[src/rtl/vga_frame_capture.sv]
`default_nettype none
// ============================================================================
//  Module   : vga_frame_capture
//  Brief    : VGA sink. Tracks the Hsync/Vsync timing of a pixel stream,
//             writes every visible pixel of an armed frame to a frame-buffer
//             write port at its linear address, and flags line/frame lengths
//             that differ from the configured mode.
//  Revision : 1.0  initial release
// ============================================================================
module vga_frame_capture #(
    parameter int H_SYNC   = 96,
    parameter int H_BACK   = 48,
    parameter int H_ACTIVE = 640,
    parameter int H_TOTAL  = 800,
    parameter int V_SYNC   = 2,
    parameter int V_BACK   = 33,
    parameter int V_ACTIVE = 480,
    parameter int V_TOTAL  = 525,
    parameter int ADDR_W   = 19
) (
    input  logic              ExternalClk,
    input  logic              rstBtn,
    input  logic              PixTick,
    input  logic [7:0]        ColorIn,
    input  logic              HsyncIn,
    input  logic              VsyncIn,
    input  logic              CaptureEn,
    output logic              WrEn,
    output logic [ADDR_W-1:0] WrAddr,
    output logic [7:0]        WrData,
    output logic              Capturing,
    output logic              FrameDone,
    output logic              LineErr,
    output logic              FrameErr,
    output logic [7:0]        FrameCnt
);

    // Visible window bounds and expected last counts, pre-sized to the counters
    localparam logic [10:0]       c_H_START  = 11'(H_SYNC + H_BACK);
    localparam logic [10:0]       c_H_END    = 11'(H_SYNC + H_BACK + H_ACTIVE);
    localparam logic [10:0]       c_H_LAST   = 11'(H_TOTAL - 1);
    localparam logic [9:0]        c_V_START  = 10'(V_SYNC + V_BACK);
    localparam logic [9:0]        c_V_END    = 10'(V_SYNC + V_BACK + V_ACTIVE);
    localparam logic [9:0]        c_V_LAST   = 10'(V_TOTAL - 1);
    localparam logic [ADDR_W-1:0] c_PIX_LAST = ADDR_W'(H_ACTIVE * V_ACTIVE - 1);
    localparam logic [10:0]       c_H_MAX    = 11'h7FF;
    localparam logic [9:0]        c_V_MAX    = 10'h3FF;

    typedef enum logic [0:0] {
        S_IDLE    = 1'b0,
        S_CAPTURE = 1'b1
    } state_t;

    state_t              state_q, state_d;
    logic                prev_h_q, prev_h_d;
    logic                prev_v_q, prev_v_d;
    logic [10:0]         hcnt_q, hcnt_d;
    logic [9:0]          vcnt_q, vcnt_d;
    logic                hseen_q, hseen_d;
    logic                vseen_q, vseen_d;
    logic [ADDR_W-1:0]   addr_q, addr_d;
    logic                wr_en_q, wr_en_d;
    logic [ADDR_W-1:0]   wr_addr_q, wr_addr_d;
    logic [7:0]          wr_data_q, wr_data_d;
    logic                done_q, done_d;
    logic [7:0]          frame_cnt_q, frame_cnt_d;
    logic                line_err_q, line_err_d;
    logic                frame_err_q, frame_err_d;

    logic                hfall;
    logic                vfall;
    logic                pix_valid;

    // Sync falling edges relative to the value seen on the previous tick
    assign hfall = prev_h_q & ~HsyncIn;
    assign vfall = prev_v_q & ~VsyncIn;

    // Next-state logic: timing counters, error checks, capture FSM and write port
    always_comb begin
        state_d     = state_q;
        prev_h_d    = prev_h_q;
        prev_v_d    = prev_v_q;
        hcnt_d      = hcnt_q;
        vcnt_d      = vcnt_q;
        hseen_d     = hseen_q;
        vseen_d     = vseen_q;
        addr_d      = addr_q;
        wr_en_d     = 1'b0;
        wr_addr_d   = wr_addr_q;
        wr_data_d   = wr_data_q;
        done_d      = 1'b0;
        frame_cnt_d = frame_cnt_q;
        line_err_d  = line_err_q;
        frame_err_d = frame_err_q;
        pix_valid   = 1'b0;

        if (PixTick) begin
            prev_h_d = HsyncIn;
            prev_v_d = VsyncIn;

            // Horizontal position; length checked against the pre-update count
            if (hfall) begin
                hcnt_d  = '0;
                hseen_d = 1'b1;
                if (hseen_q && (hcnt_q != c_H_LAST)) begin
                    line_err_d = 1'b1;
                end
            end else if (hcnt_q != c_H_MAX) begin
                hcnt_d = hcnt_q + 11'd1;
            end

            // Vertical position; vfall wins over a coincident hfall
            if (vfall) begin
                vcnt_d  = '0;
                vseen_d = 1'b1;
                if (vseen_q && (vcnt_q != c_V_LAST)) begin
                    frame_err_d = 1'b1;
                end
            end else if (hfall && (vcnt_q != c_V_MAX)) begin
                vcnt_d = vcnt_q + 10'd1;
            end

            pix_valid = (state_q == S_CAPTURE)
                     && (hcnt_d >= c_H_START) && (hcnt_d < c_H_END)
                     && (vcnt_d >= c_V_START) && (vcnt_d < c_V_END);

            case (state_q)
                S_IDLE: begin
                    if (vfall && CaptureEn) begin
                        state_d = S_CAPTURE;
                        addr_d  = '0;
                    end
                end
                S_CAPTURE: begin
                    if (vfall) begin
                        // Frame ended before its last pixel: start over
                        addr_d      = '0;
                        frame_err_d = 1'b1;
                    end else if (pix_valid) begin
                        wr_en_d   = 1'b1;
                        wr_addr_d = addr_q;
                        wr_data_d = ColorIn;
                        addr_d    = addr_q + ADDR_W'(1);
                        if (addr_q == c_PIX_LAST) begin
                            state_d     = S_IDLE;
                            done_d      = 1'b1;
                            frame_cnt_d = frame_cnt_q + 8'd1;
                        end
                    end
                end
                default: state_d = S_IDLE;
            endcase
        end
    end

    // State register with asynchronous reset; sync history resets to idle-high
    always_ff @(posedge ExternalClk or posedge rstBtn) begin
        if (rstBtn) begin
            state_q     <= S_IDLE;
            prev_h_q    <= 1'b1;
            prev_v_q    <= 1'b1;
            hcnt_q      <= '0;
            vcnt_q      <= '0;
            hseen_q     <= 1'b0;
            vseen_q     <= 1'b0;
            addr_q      <= '0;
            wr_en_q     <= 1'b0;
            wr_addr_q   <= '0;
            wr_data_q   <= '0;
            done_q      <= 1'b0;
            frame_cnt_q <= '0;
            line_err_q  <= 1'b0;
            frame_err_q <= 1'b0;
        end else begin
            state_q     <= state_d;
            prev_h_q    <= prev_h_d;
            prev_v_q    <= prev_v_d;
            hcnt_q      <= hcnt_d;
            vcnt_q      <= vcnt_d;
            hseen_q     <= hseen_d;
            vseen_q     <= vseen_d;
            addr_q      <= addr_d;
            wr_en_q     <= wr_en_d;
            wr_addr_q   <= wr_addr_d;
            wr_data_q   <= wr_data_d;
            done_q      <= done_d;
            frame_cnt_q <= frame_cnt_d;
            line_err_q  <= line_err_d;
            frame_err_q <= frame_err_d;
        end
    end

    assign WrEn      = wr_en_q;
    assign WrAddr    = wr_addr_q;
    assign WrData    = wr_data_q;
    // Stays high through the FrameDone cycle even though the FSM is back in IDLE
    assign Capturing = (state_q == S_CAPTURE) | done_q;
    assign FrameDone = done_q;
    assign LineErr   = line_err_q;
    assign FrameErr  = frame_err_q;
    assign FrameCnt  = frame_cnt_q;

endmodule
`default_nettype wire
[config.mk]
export PLATFORM = asap7
export DESIGN_NAME = vga_frame_capture
export DESIGN_NICKNAME = d
export VERILOG_FILES = /design/src/rtl/vga_frame_capture.sv
export SDC_FILE = /design/constraint.sdc
export NUM_CORES = 1
export LEC_CHECK = 0
export BUFFER_PORTS_ARGS = -buffer_cell BUFx2_ASAP7_75t_R
export CORE_AREA = 1 1 11.9 12.1
export CORNER = BC
export CTS_CLUSTER_SIZE = 25
export DETAILED_ROUTE_END_ITERATION = 12
export DIE_AREA = 0 0 12.9 13.1
export PLACE_DENSITY = 0.82
export SLEW_MARGIN = 20
export SYNTH_ARGS = -nofsm -noshare
export SYNTH_HDL_FRONTEND = slang
export SYNTH_SLANG_ARGS = --single-unit
[constraint.sdc]
# times in ps, capacitances in fF
create_clock -name ExternalClk -period 455 [get_ports ExternalClk]
set_input_delay 22.75 -clock ExternalClk [delete_from_list [all_inputs] [get_ports ExternalClk]]
set_output_delay 22.75 -clock ExternalClk [all_outputs]
set_load 0.5 [all_outputs]
==> flow_summary.yaml, run 1 <==
worst_setup_path:
  cp-end-kind: "register"
  critPathRequiredTime_ps: 489
  timing.rr.end: "WrAddr[4]$_DFFE_PP0P_"
  cp-start-kind: "register"
  cp_max_fo: 22
  rr_worst_depth: 9
  r2r_setup_slack_ps: 77
  r2r-start: "hcnt_q[1]$_DFFE_PP0P_"
  arrival_ps: 412
  criticalPathCategory: "reg2reg"
power:
  switchingPower_uw: 215
  power_leakage_uw: 0.0411
  powerDensity_mw_per_mm2: 7650
  p_comb_frac: 0.236
  intPower_uw: 409
  vdd_drop_max_v: 0.00398
  seqPwrFrac: 0.438
  clkPwrFrac: 0.326
  switching_share: 0.344
placed_design:
  portBuffers: 53
  gp_congestion: 0.546
  placed_area_um2: 78.0
  dp_hpwl_um: 902
logic_synthesis:
  yosysTopAreaCellShare: 0.457
  synth_comb_area_leader: "compound AO/OA/AOI/OAI gates"
  yosys.area_share.simple: 0.217
  synth_compound_area_frac: 0.228
  syn_inst: 506
  synth_area_leaders: "DFFASRHQNx1, OA21x2, AO21x1"
  yosysSeqAreaShare: 0.457
  syn_area_per_cell_um2: 0.138
  yosysWarnings: 1
  yosys.cell_types.count: 34
  yosysTopAreaCell: "DFFASRHQNx1"
  syn-cell-area_um2: 69.7
  ys_seq_elements: 84
  synth_fa_ha_area_frac: 0
  yosys.area_share.xor_xnor: 0.0186
clock_tree:
  clock_path_buffers: 2
  cts_tree: "done"
  clk_latency_ps: 48
  clk_pin_slew_ps: 19
  cts.htree.levels: 3
  root_buffer: "BUFx4"
  cts_made_buffers: 9
  cts.sinks: 84
  cts_setup_buffers: 0
  post_cts_resized: 0
global_route:
  grt_usage: 0.0956
  grt_max_degree: 59
  grt-ovfl-total: 0
  top_usage_layer: "M2"
  m4_usage: 0.0244
  grt_pass1_wl_um: 2130
  m3_usage: 0.201
  m2_usage: 0.215
  grt_pass1_vias: 4677
finish:
  syn_to_final_growth_pct: 16.9
  insertedDiodeCount: 0
  multi_input_area_um2: 32.3
  mostFrequentLayoutCells: "DFFASRHQNx1, TIEHIx1, INVx1"
  nets: 665
  seqCellArea_um2: 31.8
  drive_gt1_frac: 0.280
  nFillCells: 614
  finalInstanceArea_um2: 81.5
timing:
  slew_headroom: 0.398
  max_freq_mhz: 2640
  rsz0062_at_grt: "false"
  finalHoldViolations: 0
  post-route-period-util: 0.832
  drv_slew: 0
  setup_viol: 0
  fin_crit_ps: 378
  tns_ps: 0
  worstMarginPinSlew_ps: 193
  skew_ps: 3.85
drt:
  wire_per_inst_um: 1.74
  drt_wl_total_um: 1280
  drt-initial-drc-count: 145
  dr.pass1.iters: 5
  drc: 0
  ant_nets: 0
  via_count: 5095
  viasPerCell: 6.92
die:
  die_y_um: 13.1
  start_util: 0.595
  ios: 54
  core-area_um2: 117
  die_x_um: 12.9
  placementRows: 40
  die_area_um2: 169
hold_path:
  hold_path_startpoint: "HsyncIn"
  hp-class: "in2reg"
  hold-path-cell-count: 3
  min_to: "prev_h_q$_DFFE_PP1P_"
job:
  drv_cap: 0
run_status:
  status: "completed"
-- per-layer routing --
metal,routed length (um),share of wire
M2,446,0.35
M3,668,0.52
M4,126,0.098
M5,41,0.032
M6,0,0
M7,0,0
-- timing repair --
action	in CTS	in global routing
endpoints found under the setup margin	0	0
hold endpoints to repair	11	1
hold buffers	19	1
-- cell type report --
class / count / area share
Sequential cell: 84 / 0.391
Timing Repair Buffer: 80 / 0.0728
Tie cell: 84 / 0.0451
Inverter: 77 / 0.0415
Clock inverter: 2 / 0.00179
Multi-Input combinational cell: 315 / 0.396
Tap cell: 80 / 0.0286
Clock buffer: 14 / 0.0234
-- how the worst max path moves through the flow --
stage                     slack, ps                      end                   from  cells past startpoint
final                            77    WrAddr[4]$_DFFE_PP0P_  hcnt_q[1]$_DFFE_PP0P_                      9
after global routing             69    WrAddr[4]$_DFFE_PP0P_  hcnt_q[1]$_DFFE_PP0P_                      9
after CTS                        82    WrAddr[6]$_DFFE_PP0P_  hcnt_q[1]$_DFFE_PP0P_                      9
after detailed placement         87    WrAddr[8]$_DFFE_PP0P_  hcnt_q[1]$_DFFE_PP0P_                      9
after global placement           91   WrAddr[11]$_DFFE_PP0P_  hcnt_q[1]$_DFFE_PP0P_                      9
after floorplan                 108  FrameCnt[6]$_DFFE_PP0P_  addr_q[0]$_DFFE_PP0P_                     10
-- logic make-up (layout without fill, tap and decap cells) --
| logic type | after synthesis | in the layout |
|---|---|---|
| buf+inv | 106 | 173 |
| flops | 84 | 84 |
| compound gates | 145 | 145 |
| simple gates | 162 | 162 |
| other cells | 1 | 84 |
| xor+xnor | 8 | 8 |
-- critical path, cell delays in order, from the launching register on --
cell and delay, ps:
DFFASRHQNx1 56, OR4x1 63, OR4x1 36, OA211x2 29, AO32x1 22, AO32x1 27, AND2x2 19, NAND2x1 41
BUFx3 37, OA21x2 22
-- state kept, by name, summed over array words and instances, names as in the netlist, 8 cells and up --
name / count
WrAddr: 19
addr_q: 19
hcnt_q: 11
vcnt_q: 10
FrameCnt: 8
WrData: 8
-- power groups by stage --
stage | sequential (uW) | clock (uW) | combinational (uW)
6_report | 273 | 203 | 147
5_1_grt | 276 | 213 | 154
4_1_cts | 273 | 204 | 147
3_5_place_dp | 279 | 0 | 143
3_3_place_gp | 277 | 0 | 140
2_1_floorplan | 270 | 0 | 130
-- through the flow --
| step | setup slack [ps] | utilization | cells | hold WS (ps) | total power (uW) |
|---|---|---|---|---|---|
| after CTS | 82.4 | 0.695 | 735 | 1.27 | 624 |
| final | 76.6 | 0.696 | 736 | 2.58 | 624 |
| after global routing | 69.2 | 0.696 | 736 | 1.17 | 643 |
| after global placement | 91.2 | 0.666 | 700 | 36.3 | 418 |
| after detailed placement | 86.9 | 0.666 | 700 | 36.6 | 422 |
| after floorplan | 108 | - | 589 | 27.2 | 401 |
-- cell usage after synthesis (all sizes together) --
master and number:
XOR2 1, AOI211 3, TIEHI 1, AND3 12, DFFASRHQN 84, AO211 1
AOI21 8, AO31 3, OA21 51, NAND2 25, AOI22 3, AOI221 1
OR4 19, OR2 11, AND2 10, OA22 1, OR5 3, OA211 3
NOR2 31, AO221 3, AND5 2, AO32 2, AO21 43, AO22 1
OAI21 21, OAI22 1, BUF 29, XNOR2 7, NOR3 4, AND4 16
OR3 29, INV 77
Power figures use the tool's default switching activity.
==> inputs of run 2 (changes only) <==
Settings changed: CORE_AREA 1 1 11.9 12.1 to 1 1 12.5 12.7, DIE_AREA 0 0 12.9 13.1 to 0 0 13.5 13.7, PLACE_DENSITY 0.82 to 0.77.
Clock period 455 ps to 330 ps, I/O delays scaled along.
==> flow_summary.yaml, run 2 (synthesis results as in run 1) <==
clock_tree:
  clock_path_buffers: 2
  cts_made_buffers: 9
  clk_latency_ps: 48
  cts.sinks: 84
  root_buffer: "BUFx4"
  cts_setup_buffers: 0
  cts.htree.levels: 3
  cts_tree: "done"
  clk_pin_slew_ps: 17
timing:
  drv_slew: 0
  fin_crit_ps: 323
  finalHoldViolations: 0
  slew_headroom: 0.462
  setup_ws_ps: 7.19
  max_freq_mhz: 3100
  post-route-period-util: 0.978
  skew_ps: 2.66
  rsz0062_at_grt: "false"
  setup_viol: 0
  worstMarginPinSlew_ps: 172
hold_path:
  hp-class: "in2reg"
  hold_path_startpoint: "PixTick"
power:
  powerDensity_mw_per_mm2: 10100
  vdd_drop_max_v: 0.00365
  power_leakage_uw: 0.0442
  power_uw: 848
die:
  placementRows: 43
  die_y_um: 13.7
  start_util: 0.525
  die_area_um2: 185
  die_x_um: 13.5
  ios: 54
  core-area_um2: 133
run_status:
  status: "completed"
finish:
  insertedDiodeCount: 0
  syn_to_final_growth_pct: 20.2
  drive_gt1_frac: 0.307
  finalInstanceArea_um2: 83.8
  instances_no_fill: 766
  nets: 692
  mostFrequentLayoutCells: "DFFASRHQNx1, TIEHIx1, INVx1, BUFx2, OA21x2"
drt:
  wire_per_inst_um: 1.77
  viasPerCell: 6.86
  drt_wl_total_um: 1360
  ant_nets: 0
  drt-initial-drc-count: 129
  via_count: 5253
  dr.pass1.iters: 4
  drc: 0
global_route:
  grt_usage: 0.0925
  grt_max_degree: 51
  grt_pass1_wl_um: 2270
  grt_pass1_vias: 4989
  grt-ovfl-total: 0
worst_setup_path:
  cp-end-kind: "register"
  timing.rr.end: "state_q$_DFFE_PP0P_"
  rr_worst_depth: 10
  arrival_ps: 358
  crit_path_start: "hcnt_q[0]$_DFFE_PP0P_"
  r2r_setup_slack_ps: 7
  cp-start-kind: "register"
  cp_max_fo: 21
  r2r-start: "hcnt_q[0]$_DFFE_PP0P_"
  critPathRequiredTime_ps: 365
  criticalPathCategory: "reg2reg"
  crit_path_end: "state_q$_DFFE_PP0P_"
placed_design:
  dp_cells: 730
  pre_cts_ws_ps: 10.7
  portBuffers: 53
  gp_congestion: 0.536
  placed_area_um2: 80.5
  dp_hpwl_um: 968
job:
  drv_cap: 0
run 2: critical path, stage by stage (launching register included):
cell and delay, ps:
DFFASRHQNx1 50, OR4x1 47, OR4x1 31, OA211x2 29, AO32x1 22, AO32x1 27
AND2x2 21, NAND2x2 22, BUFx6f 25, OA21x2 20, OA21x2 14
run 2: power by group:
group | internal [uW] | total (uW) | switching [uW]
combinational | 111 | 239 | 128
clock | 121 | 246 | 125
sequential | 320 | 362 | 41.6
total | 552 | 848 | 295
run 2: layer usage:
metal  global-route usage  wire length (um)
M7                      0                 0
M3                  0.199               725
M5                 0.0210                25
M2                  0.204               475
M6                      0                 0
M4                 0.0259               129
run 2: final cells by class:
type | count | area [um2]
fillers | 677 | 49.1
repair buffers | 107 | 8.37
tie cells | 84 | 3.67
clock inverters | 1 | 0.0729
flip-flops and latches | 84 | 31.8
inverters | 77 | 3.38
well taps | 86 | 2.51
clock buffers | 12 | 1.56
multi-input cells | 315 | 32.4
run 2: per-stage QoR:
step	setup TNS [ps]	util	hold slack, ps
5_1_grt	0	0.630	1.03
3_5_place_dp	0	0.605	33.1
4_1_cts	0	0.630	1.08
3_3_place_gp	0	0.605	33.0
6_report	0	0.630	2.57
2_1_floorplan	-30.8	-	20.9
run 2: how the worst min path moves through the flow:
stage / slack, ps / to / cells past startpoint
floorplan: 21 / prev_h_q$_DFFE_PP1P_ / 1
global placement: 33 / WrData[7]$_DFFE_PP0P_ / 2
detailed placement: 33 / WrData[0]$_DFFE_PP0P_ / 2
CTS: 1 / hcnt_q[3]$_DFFE_PP0P_ / 3
global route: 1 / hcnt_q[3]$_DFFE_PP0P_ / 3
finish: 3 / hcnt_q[3]$_DFFE_PP0P_ / 3
run 2: repair_timing:
item	CTS	global route
hold buffers	23	0
resized for setup	0	0
hold endpoints to repair	13	0
